--- src/rtl/dmem_port_arbiter.sv ---
// Two-port arbiter in front of the single-port 32x32 data memory: round-robin
// between core (port 0) and DMA/debug (port 1), with a bounded port-1 burst lock.
module dmem_port_arbiter #(
   parameter int DEPTH    = 32,
   parameter int MAX_LOCK = 8
) (
   input  logic        CLK,
   input  logic        RST,
   input  logic        req0_valid,
   input  logic        req0_we,
   input  logic [31:0] req0_addr,
   input  logic [31:0] req0_wdata,
   output logic        req0_ready,
   output logic        rsp0_valid,
   output logic [31:0] rsp0_rdata,
   output logic        rsp0_err,
   input  logic        req1_valid,
   input  logic        req1_we,
   input  logic [31:0] req1_addr,
   input  logic [31:0] req1_wdata,
   output logic        req1_ready,
   output logic        rsp1_valid,
   output logic [31:0] rsp1_rdata,
   output logic        rsp1_err,
   input  logic        lock1,
   output logic        mem_we,
   output logic [31:0] mem_a,
   output logic [31:0] mem_wd,
   input  logic [31:0] mem_rd,
   output logic        dbg_state
);

   // Handshake: a request transfers in the cycle where reqN_valid & reqN_ready;
   // the requester holds its request fields stable while valid & !ready, and the
   // single-cycle response (rspN_valid) follows on the next posedge.

   localparam int            CW      = $clog2(MAX_LOCK + 1);
   localparam logic [CW-1:0] MAX_C   = CW'(MAX_LOCK);
   localparam logic [31:0]   DEPTH_C = 32'(DEPTH);

   typedef enum logic {ARB = 1'b0, LOCK1 = 1'b1} state_t;

   state_t        state, state_nx;
   logic          rr_last, rr_last_nx;
   logic [CW-1:0] lock_cnt, lock_cnt_nx;
   logic          grant0, grant1;
   logic          rr_eff;
   logic          g_we;
   logic [31:0]   g_addr, g_wdata;
   logic          in_range;
   logic [31:0]   rd_val;

   always_ff @(posedge CLK) begin
      if (!RST) begin
         state    <= ARB;
         rr_last  <= 1'b1;
         lock_cnt <= '0;
      end else begin
         state    <= state_nx;
         rr_last  <= rr_last_nx;
         lock_cnt <= lock_cnt_nx;
      end
   end

   always_comb begin
      state_nx    = state;
      lock_cnt_nx = lock_cnt;
      rr_last_nx  = rr_last;
      grant0      = 1'b0;
      grant1      = 1'b0;
      rr_eff      = rr_last;
      // Nothing is accepted while reset is held, so reset never writes memory.
      if (RST) begin
         if (state == LOCK1 && req1_valid && lock1 && lock_cnt < MAX_C) begin
            grant1      = 1'b1;
            lock_cnt_nx = lock_cnt + CW'(1);
         end else begin
            if (state == LOCK1) begin
               // Leaving a burst arbitrates as if port 1 just won, so port 0 goes next.
               state_nx    = ARB;
               lock_cnt_nx = '0;
               rr_eff      = 1'b1;
            end
            if (req0_valid && req1_valid) begin
               grant0 = rr_eff;
               grant1 = !rr_eff;
            end else begin
               grant0 = req0_valid;
               grant1 = req1_valid;
            end
            if (state == ARB && grant1 && lock1) begin
               state_nx    = LOCK1;
               lock_cnt_nx = CW'(1);
            end
         end
         if (grant0)
            rr_last_nx = 1'b0;
         else if (grant1)
            rr_last_nx = 1'b1;
      end
   end

   always_comb begin
      g_we    = 1'b0;
      g_addr  = '0;
      g_wdata = '0;
      if (grant0) begin
         g_we    = req0_we;
         g_addr  = req0_addr;
         g_wdata = req0_wdata;
      end else if (grant1) begin
         g_we    = req1_we;
         g_addr  = req1_addr;
         g_wdata = req1_wdata;
      end
   end

   assign in_range   = (g_addr < DEPTH_C);
   assign rd_val     = (in_range && !g_we) ? mem_rd : '0;
   assign mem_we     = g_we && in_range;
   assign mem_a      = g_addr;
   assign mem_wd     = g_wdata;
   assign req0_ready = grant0;
   assign req1_ready = grant1;
   assign dbg_state  = (state == LOCK1);

   // rdata/err only move on a grant; they hold while rsp_valid is low.
   always_ff @(posedge CLK) begin
      if (!RST) begin
         rsp0_valid <= 1'b0;
         rsp0_rdata <= '0;
         rsp0_err   <= 1'b0;
         rsp1_valid <= 1'b0;
         rsp1_rdata <= '0;
         rsp1_err   <= 1'b0;
      end else begin
         rsp0_valid <= grant0;
         rsp1_valid <= grant1;
         if (grant0) begin
            rsp0_rdata <= rd_val;
            rsp0_err   <= !in_range;
         end
         if (grant1) begin
            rsp1_rdata <= rd_val;
            rsp1_err   <= !in_range;
         end
      end
   end

endmodule
--- config.mk ---
export PLATFORM = ihp-sg13g2
export DESIGN_NAME = dmem_port_arbiter
export DESIGN_NICKNAME = d
export VERILOG_FILES = /design/src/rtl/dmem_port_arbiter.sv
export SDC_FILE = /design/constraint.sdc
export NUM_CORES = 1
export LEC_CHECK = 0
export ABC_AREA = 1
export BUFFER_PORTS_ARGS = -buffer_cell sg13g2_buf_2
export CORE_MARGIN = 20
export CORE_UTILIZATION = 46
export CTS_CLUSTER_DIAMETER = 200
export DETAILED_ROUTE_END_ITERATION = 7
export PLACE_DENSITY = 0.83
export REMOVE_ABC_BUFFERS = 1
export SLEW_MARGIN = 30
export SYNTH_ARGS = -nofsm -noshare
export SYNTH_HDL_FRONTEND = slang
export SYNTH_SLANG_ARGS = --single-unit
--- constraint.sdc ---
create_clock -name CLK -period 1.8 [get_ports CLK]
set_input_delay 0.27 -clock CLK [delete_from_list [all_inputs] [get_ports CLK]]
set_output_delay 0.27 -clock CLK [all_outputs]
set_load 0.005 [all_outputs]
Yosys cells after proc, flatten, opt, wreduce, memory -nomap -nowiden. Index checks and enable logic that the tools add are counted.

Add/sub/neg operators: 1. Order comparisons: 2. Mux-type cells: 26. Bitwise operators: 1. Reductions and logical operators: 13.

Operators by type and width (number): two-way mux 32 bit (5); < comparator 32 x 6 -> 1 bit (second input constant) (1); two-way mux 1 bit (18); two-way mux 4 bit (3); logical AND 1 bit (8); adder 4 x 1 -> 4 bit (second input constant) (1); < comparator 4 bit (second input constant) (1); logical NOT 1 bit (3); nonzero test 3 bit (1); nonzero test 2 bit (1); NOT 1 bit (1).

Register bits after elaboration: 74. Output and inout bits: 136.

Logic depth before layout (Yosys ltp). Gate-level depths: netlist of run 1.

Depth after elaboration: 17. Gate-level depth with buffers: 17.

Worst setup path after synthesis of run 1. No wires, ideal clock.

Kind: in2reg. Start: input req1_valid. End: register rsp1_rdata[10]. Arrival time: 1352 ps. Path slack: 323 ps. Cell stages on the path: 17. Cells stage by stage: inv_4 > nor2_2 > a21oi_2 > nand2_2 > buf_8 > buf_16 > nand3_1 > nand2_2 > nor2_1 > nand2_1 > nor2_1 > nand2_2 > nor2_2 > buf_8 > buf_16 > nand3_1 > a21oi_1.

Longest elaborated chain between the ends: 12.

RTL lines: from (decl) (RTL line 17) `input logic req1_valid,`; logical AND 1 bit (RTL line 84) `if (req0_valid && req1_valid) begin`; two-way mux 1 bit (RTL line 84); two-way mux 1 bit (RTL line 74) `if (state == LOCK1 && req1_valid && lock1 && lock_cnt < MAX_C) begin`; two-way mux 1 bit (RTL line 73) `if (RST) begin`; two-way mux 1 bit (RTL line 74); two-way mux 1 bit (2 in a row) (RTL line 73); two-way mux 32 bit (RTL line 111) `end else if (grant1) begin`; two-way mux 32 bit (*) (RTL line 107) `if (grant0) begin`; named net mem_a[21] (RTL line 27) `output logic [31:0] mem_a,`; < comparator 32 x 6 -> 1 bit (*) (RTL line 118) `assign in_range = (g_addr < DEPTH_C);`; logical AND 1 bit (*) (RTL line 119) `assign rd_val = (in_range && !g_we) ? mem_rd : '0;`; two-way mux 32 bit (*) (RTL line 119); to (signal assigned) (RTL line 144) `rsp1_rdata <= rd_val;`; to (decl) (RTL line 23) `output logic [31:0] rsp1_rdata,`.

Mark *: on every way through the listed nets, which the timed path passes. The rest lies on a longest branch. The select of a mux whose other input is x is not followed. A chain may end at the register's enable or synchronous reset.

Worst setup path in the final report of run 1.
Start: register state (netlist: dbg_state). End: output mem_we.

Longest elaborated chain between the ends: 14.

RTL lines: from (decl) (RTL line 43) `state_t state, state_nx;`; from (signal assigned) (RTL line 59) `state <= state_nx;`; two-way mux 1 bit (RTL line 78) `if (state == LOCK1) begin`; two-way mux 1 bit (RTL line 74); two-way mux 1 bit (RTL line 73); logical NOT 1 bit (RTL line 86) `grant1 = !rr_eff;`; two-way mux 1 bit (RTL line 84); two-way mux 1 bit (RTL line 74); two-way mux 1 bit (RTL line 73); two-way mux 1 bit (RTL line 74); two-way mux 1 bit (2 in a row) (RTL line 73); two-way mux 32 bit (RTL line 111); two-way mux 32 bit (RTL line 107); < comparator 32 x 6 -> 1 bit (RTL line 118); logical AND 1 bit (*) (RTL line 120) `assign mem_we = g_we && in_range;`; to (decl) (RTL line 26) `output logic mem_we,`.

Mark *: on every way between the ends. The rest lies on a longest branch, timed or not. The select of a mux whose other input is x is not followed.

==> results.sh, run 1 <==
export IMPL_outcome="finished with violations"
export IMPL_violations="max-fanout violations, negative setup slack"
export IMPL_syn_avg_cell_area_um2=14.5
export IMPL_area_growth_syn_to_layout_pct=57.8
export IMPL_cp_arrival_ns=1.54
export IMPL_start_util_pct=47.3
export IMPL_multi_input_area_um2=3460
export IMPL_vias_per_cell=5.29
export IMPL_io_pins=303
export IMPL_drc=0
export IMPL_die_h_um=172
export IMPL_vias=5464
export IMPL_fill_cells=745
export IMPL_slew_headroom_pct=89.1
export IMPL_reg2reg_slack_ns=0.05
export IMPL_whs_path_depth=3
export IMPL_worst_clock_skew_ns=0.00471
export IMPL_min_to="rsp0_rdata[20]"
export IMPL_rsz0062_at_grt="yes"
export IMPL_grt_pass1_vias=5249
export IMPL_final_nets=1196
export IMPL_top_layer="Metal5"
export IMPL_clockRootBuffer="buf_4"
export IMPL_seqPwrFrac_pct=56.0
export IMPL_finalCriticalPeriod_ns=1.81
export IMPL_yosysSeqAreaShare_pct=45.5
export IMPL_grt_pass1_wl_mm=38.6
export IMPL_max_clock_freq_mhz=552
export IMPL_drt_pass1_iterations=4
export IMPL_core_area_um2=16800
export IMPL_routed_wl_metal3_mm=13.6
export IMPL_synth_area_leader_cell="dfrbpq_1"
export IMPL_synth_comb_area_leader="compound AO/OA/AOI/OAI gates"
export IMPL_crit_top_cell="nand2_2"
export IMPL_synth_warnings=1
export IMPL_drive_above_1_share_pct=40.7
export IMPL_combinationalPowerShare_pct=18.2
export IMPL_setup_viol=2
export IMPL_cts_tree="done"
export IMPL_synth_common_cells="104 x o21ai_1, 74 x a21oi_1, 74 x dfrbpq_1, 65 x nand2_1, 55 x nand3_1"
export IMPL_cts_inserted_buffers=17
export IMPL_dp_hpwl_mm=23.3
export IMPL_finalHoldViolCount=0
export IMPL_drv_cap=0
export IMPL_synth_top_area_share_pct=45.5
export IMPL_crit_path_start_kind="flop"
export IMPL_insertion_delay_ns=0.34
export IMPL_netlist_top_cells_area="dfrbpq_1 46%, o21ai_1 12%, a21oi_1 8.4%"
export IMPL_grt_overflow=0
export IMPL_taps=0
export IMPL_grt_max_degree=17
export IMPL_critical_path_class="reg2out"
export IMPL_drv_fanout=1
export IMPL_worst_slew_pin_slew_ns=0.274
export IMPL_die_x_um=172
export IMPL_syn_cell_area_um2=7960
export IMPL_hp_class="in2reg"
export IMPL_p_leak_nw=375
export IMPL_r2r_start="dbg_state"
export IMPL_ir_drop_v=0.00489
export IMPL_dp_cells=980
export IMPL_wl_metal4_mm=1.08
export IMPL_routed_wl_mm=28.0
export IMPL_antenna_left=0
export IMPL_synth_compound_area_share_pct=21.5
export IMPL_io_buffers=302
export IMPL_cts_hold_buf=0
export IMPL_synthSimpleGateAreaFrac_pct=20.7
export IMPL_synth_cell_types=23
export IMPL_dr_first_iter_drc_count=367
export IMPL_fin_crit_sh_pct=101
export IMPL_slew_violations=0
export IMPL_antenna_found_initial=0
export IMPL_synth_most_common_cell="o21ai_1"
export IMPL_metal2_length_mm=13.2
export IMPL_min_from="mem_rd[20]"
export IMPL_place_area_um2=11500
export IMPL_clock_sinks=74
export IMPL_rows=34
export IMPL_critPathMaxFanout=8
export IMPL_n_antenna_cell=0
export IMPL_clk_pin_slew_ns=0.03
export IMPL_r2r_end="rsp0_rdata[0]"
export IMPL_cp_required_ns=1.53
export IMPL_power_share_clock_pct=25.8
export IMPL_powerDensity_nw_per_um2=344
export IMPL_critPathSlowestCell="dfrbpq_2"
export IMPL_netSwitchingFraction_pct=20.5
export IMPL_die_area_um2=29400
export IMPL_place_congestion=0.592
export IMPL_ff2ff_path_depth=18
export IMPL_critPathMaxStageDelay_ns=0.21
export IMPL_seq_area_um2=3630
export IMPL_p_sw_uw=883
export IMPL_critPathCaptureType="output pin"
export IMPL_synth_area_mux_share_pct=0
export IMPL_synth_ff_type="dfrbpq_1"
export IMPL_syn_inst=550
export IMPL_p_int_mw=3.43
export IMPL_wl_per_cell_um=27.1
export IMPL_cts_htree_levels=4
export IMPL_cts_max_path_buffers=2
export IMPL_synth_xor_area_share_pct=0
export IMPL_fin_ws_ns=-0.0108
export IMPL_track_usage_pct=12.0
export IMPL_ys_ff_latch=74
export IMPL_crit_chain="inv_2 > nor2_2 > nand2_2 > nand2_2 > buf_8 > buf_16 > nand3_1 > nand2_2 > nor2_2 > nand2_1 > nor2_2 > nand2_2 > nor3_2 > buf_2"
export IMPL_fin_cells=1033
export IMPL_finalInstanceArea_um2=12600
how the worst max path moves through the flow:
stage	start	end	slack (ns)	cells after the start
after floorplan	lock1	mem_we	-1.80	8
after global placement	req1_valid	rsp0_rdata[30]	0.007	17
after detailed placement	req1_valid	rsp0_rdata[25]	-0.04	17
after CTS	dbg_state	mem_a[29]	-0.02	15
after global routing	dbg_state	mem_we	-0.13	13
final	dbg_state	mem_we	-0.01	14
sequential cells by signal, summed over array words and instances, names as in the netlist:
signal and count:
rsp1_err 1, rsp1_rdata 32, rsp0_err 1, rsp0_rdata 32, rr_last 1, rsp0_valid 1, dbg_state 1, rsp1_valid 1
lock_cnt 4
power by group through the flow:
stage | logic [mW] | registers [mW] | clock network (mW)
after global routing | 0.859 | 2.42 | 1.19
after detailed placement | 0.704 | 2.44 | 0
after floorplan | 0.243 | 2.43 | 0
final | 0.786 | 2.42 | 1.12
after global placement | 0.693 | 2.43 | 0
after CTS | 0.733 | 2.42 | 1.13
per-layer routing:
layer / up-vias / global-route usage, %
Metal1: 2810 / -
Metal2: 2463 / 28.7
Metal3: 183 / 20.2
Metal4: 8 / 0
Metal5: - / 0
cell usage in the layout (no fill, tap or decap), types with 2 or more instances in the layout:
cell type / count
buf_2: 314
nand3_1: 55
tiehi: 74
nand2_2: 30
inv_1: 55
dfrbpq_1: 73
a21oi_2: 8
nand4_1: 18
buf_8: 33
nor3_1: 2
nand2_1: 53
inv_2: 2
nor2b_1: 6
a21oi_1: 72
buf_4: 9
nor2_2: 17
nor2_1: 6
o21ai_1: 104
buf_1: 93
buf_16: 4
per-stage QoR:
stage / utilization, % / hold slack, ns / setup slack [ns] / TNS (ns) / power [mW]
5_1_grt: 74.6 / 0.101 / -0.126 / -2.66 / 4.47
2_1_floorplan: - / 0.265 / -1.80 / -139.40 / 2.67
3_3_place_gp: 68.4 / 0.275 / 0.00711 / 0 / 3.13
3_5_place_dp: 68.4 / 0.278 / -0.0441 / -0.405 / 3.14
4_1_cts: 72.2 / 0.115 / -0.0151 / -0.0151 / 4.28
6_report: 74.6 / 0.126 / -0.0108 / -0.0126 / 4.32
critical path: cells and delay by family (launching register included):
family                 cells  cell delay [ns]
DFF                        1             0.21
and+or+nand+nor           10             0.67
buffers and inverters      4             0.34
layout make-up:
cell class / instances / share of cell area (%)
tie: 74 / 4.28
clock buffer: 17 / 3.12
multi-input combinational: 374 / 27.5
timing repair buffer: 436 / 33.6
inverter: 52 / 2.33
sequential: 74 / 28.9
clock inverter: 6 / 0.260
cells by family (layout without fill, tap and decap cells):
kind of cell	count (synthesis)	after routing
other	1	74
flip-flops	74	74
AO/OA/AOI/OAI	185	185
buffers and inverters	101	511
AND/OR/NAND/NOR	189	189
repair_timing:
item | 4_1_cts | 5_1_grt
hold endpoints to repair | 0 | 0
setup endpoints to repair | 31 | 90
resized for setup | 18 | 48
setup buffers | 17 | 16
pin swaps | 12 | 18
Note: power is estimated with default switching activity, not from simulation.
==> run 2: changes to the inputs <==
==> constraint.sdc (replaced) <==
create_clock -name CLK -period 1.8 [get_ports CLK]
set_input_delay 0.18 -clock CLK [delete_from_list [all_inputs] [get_ports CLK]]
set_output_delay 0.18 -clock CLK [all_outputs]
set_load 0.005 [all_outputs]
==> run 2 against run 1 <==
Effect of this change: the run ends with max-fanout violations unresolved; hold slack lost 0.086 ns; first-iteration DRC count decreased by 12%; die area stayed put; via count shrank 3.3%; combinational power is 6.6% lower; register-to-register slack improved by 0.04 ns; flip-flop and latch count unchanged; largest power group unchanged.
==> results.sh, run 2 (same netlist as run 1, synthesis figures left out) <==
export IMPL_max_clock_freq_mhz=561
export IMPL_final_cell_mix="320 x buf_2, 104 x o21ai_1, 74 x a21oi_1, 74 x tiehi, 73 x dfrbpq_1"
export IMPL_grt_max_degree=17
export IMPL_p_int_mw=3.40
export IMPL_worst_slew_pin_slew_ns=0.200
export IMPL_critPathCaptureType="output pin"
export IMPL_cts_inserted_buffers=17
export IMPL_hp_class="in2reg"
export IMPL_fill_cells=864
export IMPL_wl_metal4_um=822
export IMPL_finalCriticalPeriod_ns=1.78
export IMPL_dp_cells=950
export IMPL_core_area_um2=16800
export IMPL_io_buffers=302
export IMPL_track_usage_pct=11.7
export IMPL_outcome="finished with violations"
export IMPL_seqPwrFrac_pct=56.7
export IMPL_combinationalPowerShare_pct=17.2
export IMPL_area_growth_syn_to_layout_pct=50.9
export IMPL_cts_hold_buf=0
export IMPL_critPathMaxStageDelay_ns=0.21
export IMPL_place_congestion=0.591
export IMPL_slew_violations=0
export IMPL_vias_per_cell=5.29
export IMPL_critical_path_class="reg2out"
export IMPL_io_pins=303
export IMPL_cts_htree_levels=4
export IMPL_final_nets=1162
export IMPL_metal2_length_mm=12.8
export IMPL_cp_arrival_ns=1.60
export IMPL_routed_wl_mm=27.0
export IMPL_hold_slack_ns=0.0399
export IMPL_worst_clock_skew_ns=0.00280
export IMPL_crit_path_start_kind="flop"
export IMPL_final_common_cell="buf_2"
export IMPL_reg2reg_slack_ns=0.09
export IMPL_clockRootBuffer="buf_4"
export IMPL_drv_fanout=1
export IMPL_clk_pin_slew_ns=0.03
export IMPL_drive_above_1_share_pct=40.7
export IMPL_insertion_delay_ns=0.33
export IMPL_power_share_clock_pct=26.1
export IMPL_clock_sinks=74
export IMPL_dr_first_iter_drc_count=323
export IMPL_slew_headroom_pct=92.0
export IMPL_totalNegativeSetupSlack_ns=0
export IMPL_antenna_found_initial=0
export IMPL_fin_ws_ns=0.0167
export IMPL_grt_pass1_vias=5154
export IMPL_ir_drop_v=0.00689
export IMPL_finalPower_mw=4.26
export IMPL_finalHoldViolCount=0
export IMPL_wl_per_cell_um=27.0
export IMPL_start_util_pct=47.3
export IMPL_die_area_um2=29400
export IMPL_taps=0
export IMPL_fin_crit_sh_pct=99.1
export IMPL_drc=0
export IMPL_violations="max-fanout violations"
export IMPL_crit_chain="nor2_2 > a21oi_2 > nand2_2 > buf_8 > buf_1 > nand3_1 > nand2_1 > nor2_2 > nand2_2 > nor2_2 > nand2_2 > nor3_2 > buf_2"
export IMPL_routed_wl_metal3_mm=13.4
export IMPL_cts_max_path_buffers=2
export IMPL_pre_cts_ws_ns=-0.0179
export IMPL_die_h_um=172
export IMPL_grt_overflow=0
export IMPL_critPathMaxFanout=7
export IMPL_top_regs="rsp0_rdata: 32 flops, rsp1_rdata: 32 flops, lock_cnt: 4 flops"
export IMPL_multi_input_area_um2=3430
export IMPL_dp_hpwl_mm=22.9
export IMPL_antenna_left=0
export IMPL_vias=5282
export IMPL_seq_area_um2=3630
export IMPL_cp_required_ns=1.62
export IMPL_n_antenna_cell=0
export IMPL_rsz0062_at_grt="yes"
export IMPL_netSwitchingFraction_pct=20.3
export IMPL_grt_pass1_wl_mm=37.8
export IMPL_cts_tree="done"
export IMPL_drv_cap=0
export IMPL_drt_pass1_iterations=5
export IMPL_setup_viol=0
export IMPL_fin_cells=999
export IMPL_critPathSlowestCell="dfrbpq_2"
export IMPL_p_sw_uw=864
export IMPL_p_leak_nw=382
export IMPL_rows=34
export IMPL_die_x_um=172
export IMPL_powerDensity_nw_per_um2=355
==> run 2: cell types whose count changed in the layout (fill, tap and decap cells not counted) <==
cell and delta:
a21oi_1 +2, a21oi_2 -2, buf_1 -28, buf_16 -4
buf_2 +6, buf_8 -8, nand2_1 +4, nand2_2 -4
nor2_1 +1, nor2_2 -1
==> run 2: metrics by stage <==
stage	area, µm²	util (%)
3_3_place_gp	11200	66.6
2_1_floorplan	7820	-
3_5_place_dp	11200	66.6
4_1_cts	11700	69.6
6_report	12000	71.3
5_1_grt	12000	71.3
==> run 2: critical path: cells and delay by family (launching register included) <==
| family | cells | cell delay, ns |
|---|---|---|
| AND/OR/NAND/NOR | 9 | 0.69 |
| buffers and inverters | 3 | 0.30 |
| flip-flops | 1 | 0.21 |
| AO/OA/AOI/OAI | 1 | 0.09 |
==> run 2: repair_timing <==
item	CTS	global route
setup buffers	6	20
resized for setup	6	40
hold endpoints to repair	0	0
pin swaps	3	14
cloned	0	0
endpoints found under the setup margin	28	77
==> run 2: layout make-up <==
type / count / share of cell area (%)
sequential: 74 / 30.2
timing repair buffer: 402 / 30.8
clock inverter: 6 / 0.272
clock buffer: 17 / 3.26
tie: 74 / 4.47
multi-input combinational: 374 / 28.5
inverter: 52 / 2.43
==> run 2: path summary, 6_finish.rpt <==
check | from | cells after the start | to
hold / removal | mem_rd[8] | 3 | rsp0_rdata[8]
setup / recovery | dbg_state | 13 | mem_we
setup reg to reg | dbg_state | 16 | rsp1_rdata[22]
hold reg to reg | lock_cnt[1] | 2 | lock_cnt[1]
==> run 2: power groups by stage <==
| stage | Combinational [mW] | Clock [mW] | Sequential, mW |
|---|---|---|---|
| 2_1_floorplan | 0.243 | 0 | 2.43 |
| 3_3_place_gp | 0.670 | 0 | 2.43 |
| 3_5_place_dp | 0.679 | 0 | 2.44 |
| 4_1_cts | 0.687 | 1.13 | 2.42 |
| 5_1_grt | 0.801 | 1.20 | 2.42 |
| 6_report | 0.734 | 1.11 | 2.42 |
==> run 2: per-layer routing <==
metal   global-route usage [%]  up-vias  share of wire (%)
Metal1                       -     2735                  -
Metal3                    19.8      152                 50
Metal4                       0        0                3.0
Metal2                    27.7     2395                 47
Metal5                       0        -                  0
==> run 3: changes to the inputs <==
--- a/config.mk
+++ b/config.mk
@@ -5,13 +5,13 @@
 export SDC_FILE = /design/constraint.sdc
 export NUM_CORES = 1
 export LEC_CHECK = 0
-export ABC_AREA = 1
 export BUFFER_PORTS_ARGS = -buffer_cell sg13g2_buf_2
 export CORE_MARGIN = 20
-export CORE_UTILIZATION = 46
+export CORE_UTILIZATION = 44
 export CTS_CLUSTER_DIAMETER = 200
 export DETAILED_ROUTE_END_ITERATION = 7
-export PLACE_DENSITY = 0.83
+export GPL_TIMING_DRIVEN = 0
+export PLACE_DENSITY = 0.82
 export REMOVE_ABC_BUFFERS = 1
 export SLEW_MARGIN = 30
 export SYNTH_ARGS = -nofsm -noshare
==> run 3 against run 2 <==
Effect of this change: the flow finishes with violations (max-fanout violations, negative setup slack); count of clock-buffer cells in the layout unchanged; die area decreased by 2.2%; hold slack got worse by 0.011 ns; sequential power decreased by 6%; final cell count decreased by 7.9%; final area decreased by 4.3%; synthesized cell count decreased by 12%; wire length decreased by 0.41%; critical endpoint unchanged; highest routed layer is now Metal5.
==> results.sh, run 3 <==
export IMPL_core_area_um2=16100
export IMPL_fin_ws_ns=-0.00242
export IMPL_ff2ff_path_depth=12
export IMPL_ir_drop_v=0.0111
export IMPL_final_common_cell="buf_2"
export IMPL_top_regs="rsp0_rdata: 32 flops, rsp1_rdata: 32 flops, lock_cnt: 4 flops"
export IMPL_crit_top_cell="buf_8"
export IMPL_final_cell_mix="321 x buf_2, 89 x inv_1, 74 x tiehi"
export IMPL_finalPower_mw=3.95
export IMPL_synth_warnings=1
export IMPL_slew_headroom_pct=89.8
export IMPL_setup_viol=1
export IMPL_drv_cap=0
export IMPL_multi_input_area_um2=2880
export IMPL_n_antenna_cell=0
export IMPL_drv_fanout=1
export IMPL_critPathMaxStageDelay_ns=0.19
export IMPL_whs_path_depth=3
export IMPL_worst_slew_pin_slew_ns=0.255
export IMPL_critPathSlowestCell="dfrbpq_2"
export IMPL_worst_clock_skew_ns=0.00384
export IMPL_netlist_top_cells_area="dfrbpq_1 49%, a22oi_1 9.5%, inv_1 6.1%"
export IMPL_rsz0062_at_grt="yes"
export IMPL_cts_max_path_buffers=2
export IMPL_io_buffers=302
export IMPL_insertion_delay_ns=0.33
export IMPL_violations="max-fanout violations, negative setup slack"
export IMPL_synth_cell_types=30
export IMPL_die_x_um=170
export IMPL_place_congestion=0.608
export IMPL_hold_slack_ns=0.0292
export IMPL_fill_cells=807
export IMPL_cts_htree_levels=4
export IMPL_vias_per_cell=5.44
export IMPL_rows=33
export IMPL_cts_hold_buf=0
export IMPL_clock_sinks=74
export IMPL_antenna_left=0
export IMPL_dr_first_iter_drc_count=257
export IMPL_synth_ff_type="dfrbpq_1"
export IMPL_die_h_um=170
export IMPL_taps=0
export IMPL_cts_inserted_buffers=17
export IMPL_grt_pass1_wl_mm=37.7
export IMPL_grt_overflow=0
export IMPL_synth_most_common_cell="inv_1"
export IMPL_drc=0
export IMPL_vias=5009
export IMPL_drive_above_1_share_pct=39.9
export IMPL_synth_top_area_share_pct=49.1
export IMPL_yosysSeqAreaShare_pct=49.1
export IMPL_track_usage_pct=12.2
export IMPL_routed_wl_mm=26.9
export IMPL_fin_crit_sh_pct=100
export IMPL_cts_tree="done"
export IMPL_syn_cell_area_um2=7390
export IMPL_final_nets=1083
export IMPL_critPathMaxFanout=7
export IMPL_grt_max_degree=17
export IMPL_crit_chain="buf_8 > nor2b_2 > a221oi_1 > buf_2 > buf_8 > and2_2 > buf_8 > and2_1 > a21o_1 > and3_1 > buf_2"
export IMPL_drt_pass1_iterations=5
export IMPL_reg2reg_slack_ns=0.08
export IMPL_io_pins=303
export IMPL_clk_pin_slew_ns=0.03
export IMPL_finalHoldViolCount=0
export IMPL_p_leak_nw=368
export IMPL_dp_hpwl_mm=23.1
export IMPL_powerDensity_nw_per_um2=343
export IMPL_hp_class="in2reg"
export IMPL_syn_inst=484
export IMPL_die_area_um2=28800
export IMPL_start_util_pct=45.9
export IMPL_syn_avg_cell_area_um2=15.3
export IMPL_synth_common_cells="83 x inv_1, 74 x dfrbpq_1, 65 x a22oi_1, 45 x and2_1, 40 x o21ai_1"
export IMPL_area_growth_syn_to_layout_pct=55.6
export IMPL_seq_area_um2=3630
export IMPL_clockRootBuffer="buf_4"
export IMPL_grt_pass1_vias=4980
export IMPL_slew_violations=0
export IMPL_synth_area_leader_cell="dfrbpq_1"
export IMPL_ys_ff_latch=74
export IMPL_critPathCaptureType="output pin"
export IMPL_critical_path_class="reg2out"
export IMPL_crit_path_start_kind="flop"
export IMPL_cp_arrival_ns=1.62
export IMPL_max_clock_freq_mhz=555
export IMPL_antenna_found_initial=0
export IMPL_finalCriticalPeriod_ns=1.80
export IMPL_wl_per_cell_um=29.2
export IMPL_outcome="finished with violations"
export IMPL_cp_required_ns=1.62
## run 3: final cells by class
cell class / instances / area share (%)
tie cells: 74 / 4.67
multi-input cells: 292 / 25.0
inverters: 83 / 3.93
repair buffers: 374 / 31.1
flip-flops and latches: 74 / 31.6
clock inverters: 6 / 0.284
clock buffers: 17 / 3.41
## run 3: report_power, final
group | internal [mW] | switching (mW)
combinational | 0.276 | 0.274
sequential | 2.27 | 0.0122
clock | 0.678 | 0.437
total | 3.22 | 0.724
## run 3: worst paths after layout
kind	start	endpoint
worst max-delay path	dbg_state	mem_we
worst min-delay path	mem_rd[5]	rsp1_rdata[5]
worst max register to register	dbg_state	rsp0_rdata[21]
worst min register to register	rsp1_rdata[29]	rsp1_rdata[29]
## run 3: repair_timing
item / CTS / global route
pin swaps: 6 / 18
endpoints found under the setup margin: 125 / 106
setup buffers: 13 / 7
gates resized for setup: 38 / 34
## run 3: cells by family (layout without fill, tap and decap cells)
family,after synthesis,count (layout),synth area share [%]
AO/OA/AOI/OAI,149,149,21.7
AND/OR/NAND/NOR,142,142,16.8
buffers and inverters,117,480,12.1
flip-flops,74,74,49.1
other,1,74,0.0982
multiplexers,1,1,0.246
## run 3: routing by layer
metal	vias up	track usage (%)	wire length, µm
Metal1	2477	-	-
Metal2	2323	33.1	15100
Metal3	207	16.5	10100
Metal4	2	1.17	1710
Metal5	-	0	3
## run 3: metrics by stage
step	setup TNS, ns	setup WS [ns]	instances	area [µm²]	utilization [%]
final	-0.00242	-0.00242	920	11500	71.4
after global routing	-0.703	-0.0679	920	11500	71.4
after CTS	-0.00765	-0.00491	914	11300	70.3
after detailed placement	-31.65	-0.511	878	10600	65.9
after global placement	-175.98	-2.20	825	10200	63.5
after floorplan	-78.96	-0.973	523	7480	-
## run 3: critical path, delay by kind of cell, from the launching register on
| kind | cells | cell delay, ns |
|---|---|---|
| AOI/OAI and AO/OA | 2 | 0.23 |
| buffers and inverters | 5 | 0.47 |
| DFF | 1 | 0.19 |
| and+or+nand+nor | 4 | 0.41 |
